## config.mk

```make
export PLATFORM = asap7
export DESIGN_NAME = dbg_run_ctrl_flat
export DESIGN_NICKNAME = d
export VERILOG_FILES = /design/src/rtl/dbg_run_ctrl_if.sv /design/src/rtl/dbg_run_ctrl.sv /design/src/flat_wrapper.sv
export SDC_FILE = /design/constraint.sdc
export NUM_CORES = 1
export LEC_CHECK = 0
export BUFFER_PORTS_ARGS = -buffer_cell BUFx2_ASAP7_75t_R
export CORE_MARGIN = 1
export CORE_UTILIZATION = 57
export CORNER = TC
export CTS_CLUSTER_SIZE = 28
export DETAILED_ROUTE_END_ITERATION = 10
export GPL_TIMING_DRIVEN = 1
export PLACE_DENSITY = 0.87
export RECOVER_POWER = 100
export SYNTH_ARGS = -nofsm -noshare
export SYNTH_HDL_FRONTEND = slang
export SYNTH_SLANG_ARGS = --single-unit
```

## constraint.sdc

```tcl
# times in ps, capacitances in fF
create_clock -name clk -period 720 [get_ports clk]
set_clock_uncertainty 15 [all_clocks]
set_input_delay 36 -clock clk [delete_from_list [all_inputs] [get_ports clk]]
set_output_delay 36 -clock clk [all_outputs]
set_load 3 [all_outputs]
```

## src/rtl/dbg_run_ctrl_if.sv

```systemverilog
// dbg_run_ctrl_if: host command handshake into the run/halt controller
interface dbg_run_ctrl_if;
    logic       cmd_valid;
    logic [1:0] cmd_op;
    logic       cmd_ready;
    modport master (output cmd_valid, cmd_op, input cmd_ready);
    modport slave  (input cmd_valid, cmd_op, output cmd_ready);
endinterface

```

## src/rtl/dbg_run_ctrl.sv

```systemverilog
// dbg_run_ctrl: run/halt/single-step controller gating core commits, with cycle/instret counters
module dbg_run_ctrl #(
    parameter int XLEN  = 32,
    parameter int CNT_W = 32
) (
    input  logic                clk,
    input  logic                rst,
    dbg_run_ctrl_if.slave       cmd,
    input  logic                bp_en,
    input  logic [XLEN-1:0]     bp_addr,
    input  logic [XLEN-1:0]     pc,
    input  logic [XLEN-1:0]     inst,
    input  logic                cnt_clr,
    output logic                commit_en,
    output logic                halted,
    output logic [1:0]          halt_cause,
    output logic [CNT_W-1:0]    cycle_cnt,
    output logic [CNT_W-1:0]    instret_cnt
);
    localparam logic [1:0] HALTED = 2'd0, RUN = 2'd1, STEP = 2'd2;
    localparam logic [1:0] OP_RUN = 2'b01, OP_HALT = 2'b10, OP_STEP = 2'b11;
    localparam logic [XLEN-1:0] EBREAK = XLEN'(32'h00100073);
    logic [1:0] state, state_nx, cause_nx;
    logic       skip, hit, accept;
    always_comb begin
        hit           = !skip && ((bp_en && pc == bp_addr) || inst == EBREAK);
        // rst gates commit so nothing leaks through while reset is asserting
        commit_en     = rst && (state == STEP || (state == RUN && !hit));
        cmd.cmd_ready = state != STEP;
        accept        = cmd.cmd_valid && cmd.cmd_ready;
        state_nx      = state;
        cause_nx      = halt_cause;
        if (state == STEP) begin
            state_nx = HALTED;
            cause_nx = 2'b10;
        end else if (state == RUN && hit) begin
            state_nx = HALTED;
            cause_nx = 2'b11;
        end else if (state == RUN && accept && cmd.cmd_op == OP_HALT) begin
            state_nx = HALTED;
            cause_nx = 2'b01;
        end else if (state == HALTED && accept && cmd.cmd_op == OP_RUN) begin
            state_nx = RUN;
        end else if (state == HALTED && accept && cmd.cmd_op == OP_STEP) begin
            state_nx = STEP;
        end
    end
    always_ff @(posedge clk or negedge rst) begin
        if (!rst) begin
            state       <= HALTED;
            halted      <= 1'b1;
            halt_cause  <= 2'b00;
            skip        <= 1'b0;
            cycle_cnt   <= '0;
            instret_cnt <= '0;
        end else begin
            state       <= state_nx;
            halted      <= state_nx == HALTED;
            halt_cause  <= cause_nx;
            // first instruction after a resume is exempt from break checks
            skip        <= (state == HALTED && state_nx == RUN) ? 1'b1 : (state == RUN ? 1'b0 : skip);
            cycle_cnt   <= cnt_clr ? '0 : cycle_cnt + CNT_W'(state != HALTED);
            instret_cnt <= cnt_clr ? '0 : instret_cnt + CNT_W'(commit_en);
        end
    end
endmodule

```

## src/flat_wrapper.sv

```systemverilog
// flat-port wrapper written by rule: the top's interface ports become plain ports
module dbg_run_ctrl_flat 
#(
    parameter int XLEN  = 32,
    parameter int CNT_W = 32
)
  (clk, rst, bp_en, bp_addr, pc, inst, cnt_clr, commit_en, halted, halt_cause, cycle_cnt, instret_cnt, cmd_cmd_valid, cmd_cmd_op, cmd_cmd_ready);
  dbg_run_ctrl_if cmd_i ();
  input  logic clk;
  input  logic rst;
  input  logic bp_en;
  input  logic [XLEN-1:0] bp_addr;
  input  logic [XLEN-1:0] pc;
  input  logic [XLEN-1:0] inst;
  input  logic cnt_clr;
  output logic commit_en;
  output logic halted;
  output logic [1:0] halt_cause;
  output logic [CNT_W-1:0] cycle_cnt;
  output logic [CNT_W-1:0] instret_cnt;
  input wire logic [$bits(cmd_i.cmd_valid)-1:0] cmd_cmd_valid;
  input wire logic [$bits(cmd_i.cmd_op)-1:0] cmd_cmd_op;
  output wire logic [$bits(cmd_i.cmd_ready)-1:0] cmd_cmd_ready;
  assign cmd_i.cmd_valid = cmd_cmd_valid;
  assign cmd_i.cmd_op = cmd_cmd_op;
  assign cmd_cmd_ready = cmd_i.cmd_ready;
  dbg_run_ctrl #(.XLEN(XLEN), .CNT_W(CNT_W)) u_core (.clk(clk), .rst(rst), .cmd(cmd_i), .bp_en(bp_en), .bp_addr(bp_addr), .pc(pc), .inst(inst), .cnt_clr(cnt_clr), .commit_en(commit_en), .halted(halted), .halt_cause(halt_cause), .cycle_cnt(cycle_cnt), .instret_cnt(instret_cnt));
endmodule
```

==> metrics.txt, run 1 <==
post-CTS setup repair buffer count 0; first-pass GRT wire length roughly 2500 um; gr usage total ~12%; largest net degree at the start of global routing slightly below 60; worst slew pin tran about 400 ps; drt drc 0; synthesized area roughly 66 um^2; Final Setup Violations 0; Yosys cell types 37; Setup CP Type flip-flop to primary output; Worst Setup End Kind primary output; Starting Density between 50% and 60%; Max clock buf depth 2; Filler cells 621; Power, Total approximately 250 uW; Worst EP arrival ~520 ps; Die Ht approximately 13 um; Required @ worst endpoint approximately 670 ps; Max Cap Violations 0; CTS tree built; most used cell, CP INVx1; WL M2 just under 500 um; vias approximately 5.7k; fmax between 1.5 and 2 GHz; WP buf/inv 4; placed cell count about 810; switching share of power about two fifths; WL final about 1600 um; Int Power about 150 uW; most common cell after layout, fill and taps aside BUFx2; dpl cell area roughly 82 um^2; final setup TNS 0 ps; non-filler cells in the finished layout approximately 830; CTS clk-pin slew, worst paths around 23 ps; min Tclk post-route around 570 ps; Pleak 62.4 nW; total gr overflow 0; cell count after synthesis around 510; # IOs around 170; slowest library cell on the worst path INVx1; Switch Pwr roughly 100 uW; # clock sinks 70; Hold Vio Cnt, Final 0; unrepaired setup endpoints after global routing false; Slew headroom -25.5%; die footprint between 150 and 200 um^2; Max FO, Critical Path 26; I/O Buffers 171; gp weighted congestion between 0.5 and 0.6; wire length per cell between 1.5 and 2 um; Clock Power Share a little under a third; share of cells above drive strength 1 between 30% and 40%; M4 wire len 181 um; Setup crit start kind flip-flop; initial DRC count ~130; vias in the first global route around 5.4k; Worst Hold Class input port to flip-flop; Root Buffer BUFx4; Die W between 10 and 15 um; H-tree Lvls 3; Routed Antenna Nets 0; Seq pwr share 35.1%; Max Slew Vio Count 58; outcome complete, but fails checks; fin area approximately 84 um^2; vias per inst 6.83; Worst-Skew Late Latency approximately 63 ps; failing checks max-slew violations; combinational power share approximately a third; Largest stage delay, worst path 107 ps; Ys Warns 1; Pwr Density between 2000 and 3000 mW/mm^2; critical path's top delay family buffers and inverters; FF+latch count, synth 70; Area Growth Syn to Fin 28.1%; diode count 0; core footprint 113 um^2; total CTS buffers 9; DRT Pass-1 Iters 4; final worst path period share 79.5%; highest ir drop seen on vdd around 0.0024 V; M3 wire length about 780 um; Avg Cell Area, Syn approximately 0.13 um^2; HPWL after DPL about 1200 um; Layout Nets between 800 and 900; most frequent cells in the layout BUFx2 (179), INVx1 (105), DFFASRHQNx1 (70), TIEHIx1 (70), AND3x1 (49); Seq/Total Area, Yosys 40.3%; sequence of cells on the critical path INVx1, AND2x2, INVx1, NAND2x1, OR4x1, NAND3x1, INVx1, BUFx2; number of core rows 39
state kept, by name (all words and copies together) (netlist names):
register / flops
u_core.cycle_cnt: 32
u_core.state: 2
u_core.skip: 1
u_core.halt_cause: 2
u_core.instret_cnt: 32
u_core.halted: 1
layout make-up:
class	instances	area, um^2	share of cell area, %
Multi-Input combinational cell	316	33.3	39.4
Sequential cell	70	26.5	31.4
Timing Repair Buffer	178	13.0	15.4
Inverter	105	4.59	5.44
Tie cell	70	3.06	3.63
Tap cell	78	2.27	2.69
Clock buffer	12	1.37	1.62
Clock inverter	4	0.350	0.415
cells in the mapped netlist:
library cell | instances | area, um^2
OA22x2 | 1 | 0.146
AO221x1 | 1 | 0.146
AOI22x1 | 1 | 0.146
BUFx3 | 1 | 0.0875
OR3x1 | 25 | 2.19
OR2x2 | 25 | 2.19
NOR3x1 | 2 | 0.321
AO211x2 | 1 | 0.233
BUFx2 | 17 | 1.24
BUFx4f | 1 | 0.117
OAI21x1 | 10 | 1.17
INVx1 | 105 | 4.59
AO21x1 | 19 | 1.66
NOR2x1 | 15 | 1.31
XOR2x2 | 6 | 0.962
OR4x1 | 31 | 3.16
AO31x2 | 1 | 0.233
DFFASRHQNx1 | 70 | 26.5
AO22x1 | 7 | 0.919
OR5x1 | 11 | 1.28
AOI21x1 | 13 | 1.52
OA211x2 | 2 | 0.233
XNOR2x1 | 1 | 0.175
OAI22x1 | 5 | 0.729
XNOR2x2 | 16 | 2.57
AND4x1 | 12 | 1.22
OA21x2 | 9 | 0.919
AND3x1 | 49 | 4.29
NAND2x1 | 27 | 2.36
NOR2x2 | 1 | 0.146
AO222x2 | 1 | 0.175
OR3x2 | 1 | 0.102
AND5x1 | 6 | 0.700
AND2x2 | 10 | 0.875
TIEHIx1 | 1 | 0.0437
AOI211x1 | 5 | 0.875
NAND3x1 | 2 | 0.321
per-layer routing:
| metal | track usage, % | vias up | part of all wire [%] |
|---|---|---|---|
| M6 | 0 | 0 | 0 |
| M7 | 0 | - | 0 |
| M5 | 5.19 | 0 | 7.7 |
| M4 | 3.28 | 142 | 12 |
| M3 | 23.7 | 475 | 50 |
| M1 | - | 2137 | - |
| M2 | 25.0 | 2937 | 31 |
worst paths after layout:
kind | from | end | slack, ps | depth (start not counted)
max in group asynchronous | rst | u_core.halted$_DFF_PN1_ | 536 | 3
worst max register to register | u_core.state[1]$_DFF_PN0_ | u_core.instret_cnt[9]$_DFF_PN0_ | 203 | 9
min in group asynchronous | rst | u_core.instret_cnt[5]$_DFF_PN0_ | 4 | 3
worst min-delay path | cnt_clr | u_core.cycle_cnt[0]$_DFF_PN0_ | 2 | 2
worst max-delay path | u_core.state[1]$_DFF_PN0_ | commit_en | 148 | 8
worst min register to register | u_core.halt_cause[1]$_DFFE_PN0P_ | u_core.halt_cause[1]$_DFFE_PN0P_ | 41 | 1
logic make-up (layout without fill, tap and decap cells):
family          after synthesis  count (layout)  share of synthesized area (%)
xor+xnor                     23              23                           5.62
simple gates                217             217                           31.1
other cells                   1              70                         0.0664
flops                        70              70                           40.3
buf+inv                     124             299                           9.16
compound gates               76              76                           13.8
what timing repair did:
item	4_1_cts	5_1_grt
gates resized for setup	0	0
endpoints found under the hold margin	18	0
hold buffers	6	0
stage by stage:
step	setup WS [ps]	utilization, %	hold slack [ps]
finish	148	75.0	1.96
CTS	148	75.0	2.29
detailed placement	208	73.1	35.3
global route	130	75.0	1.28
floorplan	272	-	-5.67
global placement	224	73.1	34.4
power by group through the flow:
stage / registers (mW) / logic [mW] / clock network (mW)
2_1_floorplan: 0.0857 / 0.0663 / 0
3_3_place_gp: 0.0903 / 0.0813 / 0
3_5_place_dp: 0.0906 / 0.0826 / 0
4_1_cts: 0.0883 / 0.0840 / 0.0802
5_1_grt: 0.0891 / 0.0884 / 0.0841
6_report: 0.0884 / 0.0839 / 0.0798
Note: power is estimated with default switching activity, not from simulation.
==> run 2: changes to the inputs <==
Settings changed: CORE_UTILIZATION 57 to 52, PLACE_DENSITY 0.87 to 0.8.
Clock period 720 ps to 580 ps, I/O delays scaled along.
==> metrics.txt, run 2 (same netlist as run 1, synthesis figures left out) <==
vias per inst 6.82 (-0.19%); Worst Setup End Kind primary output; DRT Pass-1 Iters 4 (unchanged); highest ir drop seen on vdd 0.00371 V (+56%); fmax 2.01 GHz; Max Cap Violations 0 (unchanged); vias 5735 (+0.77%); total CTS buffers 9 (unchanged); Worst Reg-to-Reg Cells 8 (-1); area taken by multi-input logic gates 33.3 um^2 (unchanged); largest net degree at the start of global routing 60 (+3.4%); worst r2r dst u_core.cycle_cnt[31]$_DFF_PN0_; post-CTS setup repair buffer count 0 (unchanged); Post-CTS Hold Fix Bufs 10 (+4); Slew headroom -30.9% (-5.3 points); Routed Antenna Nets 0 (unchanged); setup ws final 82.8 ps (-65.0 ps); number of core rows 41 (+5.1%); Setup CP Type flip-flop to primary output; Largest regs u_core.cycle_cnt (32), u_core.instret_cnt (32); total gr overflow 0 (unchanged); Max FO, Critical Path 19 (-27%); core footprint 124 um^2 (+9.9%); most used cell, CP INVx1; gp weighted congestion 0.566 (-3.7%); Max Slew Vio Count 58 (unchanged); unrepaired setup endpoints after global routing false; HPWL after DPL 1260 um (+0.98%); Required @ worst endpoint 536 ps (-133 ps); outcome complete, but fails checks; Seq pwr share 34.6% (-0.5 points); Switch Pwr 119 uW (+19%); final worst path period share 85.7%; WL final 1600 um (+2.4%); Area Growth Syn to Fin 28.9%; Pwr Density 3730 mW/mm^2 (+25%); # clock sinks 70 (unchanged); r2r setup slk 90 ps (-113 ps); Setup crit start kind flip-flop; CTS tree built; # IOs 172 (unchanged); Hold Vio Cnt, Final 0 (unchanged); gr usage total 10.9% (-0.74 points); first-pass GRT wire length 2530 um (+0.60%); register area 26.5 um^2 (unchanged); drt drc 0 (unchanged); Final Setup Violations 0 (unchanged); most frequent cells in the layout BUFx2 (186), INVx1 (105), DFFASRHQNx1 (70), TIEHIx1 (70), AND3x1 (49); sequence of cells on the critical path INVx1, AND2x2, INVx1, NAND2x1, OR4x1, NAND3x1, INVx1, BUFx2, BUFx2; Starting Density 53.2% (-5.3 points); switching share of power 37.8% (-2.0 points); dpl ws 97.7 ps (-110 ps); Largest stage delay, worst path 86 ps (-21 ps); wire length per cell 1.91 um (+1.5%); most common cell after layout, fill and taps aside BUFx2; Max clock buf depth 2 (unchanged); slowest library cell on the worst path DFFASRHQNx1; share of cells above drive strength 1 35.7% (+0.34 points); I/O Buffers 171 (unchanged); combinational power share 34.5% (+1.2 points); post_cts resized 0 (unchanged); failing checks max-slew violations; H-tree Lvls 3 (unchanged); final setup TNS 0 ps (unchanged); Die Ht 13.3 um (+4.0%); Filler cells 684 (+10%); die footprint 176 um^2 (+8.1%); final core utilization 68.6% (-6.4 points); Die W 13.3 um (+4.0%); initial DRC count 98 (-24%); Pleak 62.8 nW (+0.74%); min Tclk post-route a little under 500 ps; Worst Hold Class input port to async pin; critical path's top delay family buffers and inverters; CTS clk-pin slew, worst paths 22 ps (about the same); Int Power 197 uW (+30%); worst slew pin tran 419 ps (+17.1 ps); WP buf/inv 5 (+1); Worst-Skew Late Latency 62 ps (about the same); Layout Nets 859 (+0.70%); diode count 0 (unchanged); Clock Power Share 30.9% (-0.8 points); Root Buffer BUFx4; reg2reg start u_core.state[0]$_DFF_PN0_; vias in the first global route 5592 (+2.7%); Worst EP arrival 453 ps (-68 ps)
## run 2: cell type report
class / instances / area share (%)
tie cells: 70 / 3.61
flip-flops and latches: 70 / 31.3
well taps: 82 / 2.82
repair buffers: 184 / 15.8
clock buffers: 14 / 1.94
multi-input cells: 316 / 39.2
inverters: 105 / 5.41
## run 2: stage by stage
stage	hold slack [ps]	instances	instance area (um^2)	total power [mW]
global placement	25.7	817	82.6	0.216
finish	12.0	841	84.9	0.316
CTS	10.7	841	85.0	0.318
floorplan	-12.7	580	68.9	0.189
detailed placement	26.7	817	82.6	0.218
global route	9.55	841	84.9	0.328
## run 2: worst max-delay path by stage
stage | cells after the start | slack (ps) | end | from
detailed placement | 8 | 98 | u_core.cycle_cnt[31]$_DFF_PN0_ | u_core.state[0]$_DFF_PN0_
global placement | 8 | 102 | u_core.cycle_cnt[31]$_DFF_PN0_ | u_core.state[0]$_DFF_PN0_
floorplan | 9 | 132 | u_core.cycle_cnt[31]$_DFF_PN0_ | u_core.state[0]$_DFF_PN0_
CTS | 8 | 97 | u_core.cycle_cnt[31]$_DFF_PN0_ | u_core.state[0]$_DFF_PN0_
finish | 9 | 83 | commit_en | u_core.state[1]$_DFF_PN0_
global route | 9 | 63 | commit_en | u_core.state[1]$_DFF_PN0_
## run 2: power by group through the flow
stage	clock network, mW	logic, mW	registers, mW
global route	0.103	0.115	0.110
detailed placement	0	0.106	0.112
floorplan	0	0.0823	0.106
CTS	0.0987	0.110	0.110
finish	0.0978	0.109	0.110
global placement	0	0.105	0.112
## run 2: per-layer routing
metal,GRT usage [%],wire [um]
M4,2.61,175
M2,22.0,493
M6,0,1
M3,23.2,808
M7,0,0
M5,5.55,125
## run 2: worst register-to-register path, stage by stage, from the launching register on
cell	delay, ps
DFFASRHQNx1	94
AO211x2	40
OR5x1	64
OR5x1	66
OR3x1	56
OR4x1	58
OR3x1	41
XNOR2x1	28
NOR2x2	11
==> run 3: changes to the inputs <==
Settings changed: PLACE_DENSITY 0.8 to default, PLACE_DENSITY_LB_ADDON from default to 0.3.
==> metrics.txt, run 3 (same netlist as run 1, synthesis figures left out) <==
outcome complete, but fails checks; failing checks max-slew violations; worst slew pin tran 400 ps (-18.6 ps); vias in the first global route 5435 (-2.8%); Hold Vio Cnt, Final 0 (unchanged); die footprint 176 um^2 (unchanged); first-pass GRT wire length 2420 um (-4.3%); HPWL after DPL 1210 um (-4.1%); Worst Setup End Kind primary output; WL final 1530 um (-4.9%); vias per inst 6.73 (-1.4%); CTS tree built; post-CTS setup repair buffer count 0 (unchanged); post_cts resized 0 (unchanged); Max clock buf depth 2 (unchanged); I/O Buffers 171 (unchanged); grt M3 use 20.6% (-2.6 points); Worst Reg-to-Reg Cells 8 (unchanged); total CTS buffers 9 (unchanged); Layout Nets 859 (unchanged); Max Cap Violations 0 (unchanged); M4 GRT Util 2.27% (-0.34 points); reg2reg start u_core.state[0]$_DFF_PN0_; initial DRC count 153 (+56%); Max FO, Critical Path 13 (-6); final core utilization 68.5% (-0.12 points); Hold Slack 9.42 ps (-2.57 ps); Root Buffer BUFx4; min Tclk post-route 513 ps (+15.3 ps); Worst-Skew Late Latency 62 ps (about the same); DRT Pass-1 Iters 4 (unchanged); diode count 0 (unchanged); vias 5663 (-1.3%); fmax 1.95 GHz (-3.0%); final worst path period share 88.4% (+2.6 points); Die Ht 13.3 um (unchanged); Routed Antenna Nets 0 (unchanged); most common cell after layout, fill and taps aside BUFx2; Worst Hold Class input port to flip-flop; Setup crit start kind flip-flop; Pleak 62.5 nW (-0.47%); largest net degree at the start of global routing 58 (-3.3%); GR Layer Usage M2 22.5% (+0.48 points); Die W 13.3 um (unchanged); highest ir drop seen on vdd 0.00303 V (-18%); Pwr Density 3610 mW/mm^2 (-3.1%); Max Slew Vio Count 58 (unchanged); final setup TNS 0 ps (unchanged); critical path endpoint commit_en; Final Setup Violations 0 (unchanged); # IOs 172 (unchanged); dpl ws 98.4 ps (+0.747 ps); H-tree Lvls 3 (unchanged); critical path launch point u_core.state[1]$_DFF_PN0_; # clock sinks 70 (unchanged); total gr overflow 0 (unchanged); number of core rows 41 (unchanged); CTS clk-pin slew, worst paths 21 ps (about the same); Post-CTS Hold Fix Bufs 10 (unchanged); unrepaired setup endpoints after global routing false; Required @ worst endpoint 536 ps (about the same); Worst EP arrival 469 ps (+15 ps); Area Growth Syn to Fin 28.6%; gp weighted congestion 0.560 (-1.0%); Largest regs u_core.cycle_cnt (32), u_core.instret_cnt (32); wire length per cell 1.81 um (-5.0%); Setup CP Type flip-flop to primary output; r2r setup slk 92 ps (+2 ps); busiest grt layer M2; share of cells above drive strength 1 35.8% (+0.085 points); gr usage total 10.4% (-0.46 points); setup ws final 67.5 ps (-15.3 ps); worst r2r dst u_core.cycle_cnt[31]$_DFF_PN0_; Slew headroom -25.1% (+5.8 points); core footprint 124 um^2 (unchanged); drt drc 0 (unchanged); most frequent cells in the layout BUFx2 (186), INVx1 (105), DFFASRHQNx1 (70), TIEHIx1 (70), AND3x1 (49); Starting Density 53.2% (unchanged)
run 3: changes by cell type in the layout (fill, tap and decap cells not counted), sizes merged:
cell  change
BUF       -2
INV       +3
run 3: worst min path at each step:
stage	startpoint	to	slack (ps)	depth (start not counted)
2_1_floorplan	rst	u_core.halted$_DFF_PN1_	-13	0
3_3_place_gp	u_core.halt_cause[1]$_DFFE_PN0P_	u_core.halt_cause[1]$_DFFE_PN0P_	42	1
3_5_place_dp	u_core.halt_cause[1]$_DFFE_PN0P_	u_core.halt_cause[1]$_DFFE_PN0P_	43	1
4_1_cts	cmd_cmd_op[1]	u_core.state[1]$_DFF_PN0_	8	4
5_1_grt	cmd_cmd_op[1]	u_core.state[1]$_DFF_PN0_	7	4
6_report	cmd_cmd_op[1]	u_core.state[1]$_DFF_PN0_	9	4
run 3: through the flow:
stage | instances | power [mW] | cell area [um^2]
global route | 842 | 0.319 | 84.8
detailed placement | 817 | 0.217 | 82.6
floorplan | 580 | 0.189 | 68.9
global placement | 817 | 0.216 | 82.6
CTS | 842 | 0.309 | 84.8
finish | 842 | 0.306 | 84.8
run 3: cell type report:
class | instances | area (um^2)
Tie cell | 70 | 3.06
Multi-Input combinational cell | 316 | 33.3
Timing Repair Buffer | 184 | 13.4
Tap cell | 82 | 2.39
Clock inverter | 3 | 0.233
Clock buffer | 12 | 1.27
Sequential cell | 70 | 26.5
Fill cell | 666 | 39.0
Inverter | 105 | 4.59
run 3: report_power, final:
group	switching [mW]	internal (mW)
Sequential	0.0124	0.0970
Clock	0.0482	0.0406
Combinational	0.0594	0.0486
Total	0.120	0.186
run 3: worst max-delay path, stage by stage, from the launching register on:
cell and delay (ps):
DFFASRHQNx1 85, INVx1 36, AND2x2 32, INVx1 15, NAND2x1 13, OR4x1 52
NAND3x1 63, INVx1 24, BUFx2 42, BUFx2 35
run 3: layer usage:
layer | routed length, um | share of wire [%]
M2 | 496 | 33
M3 | 729 | 48
M4 | 157 | 10
M5 | 141 | 9.2
M6 | 0 | 0
M7 | 0 | 0
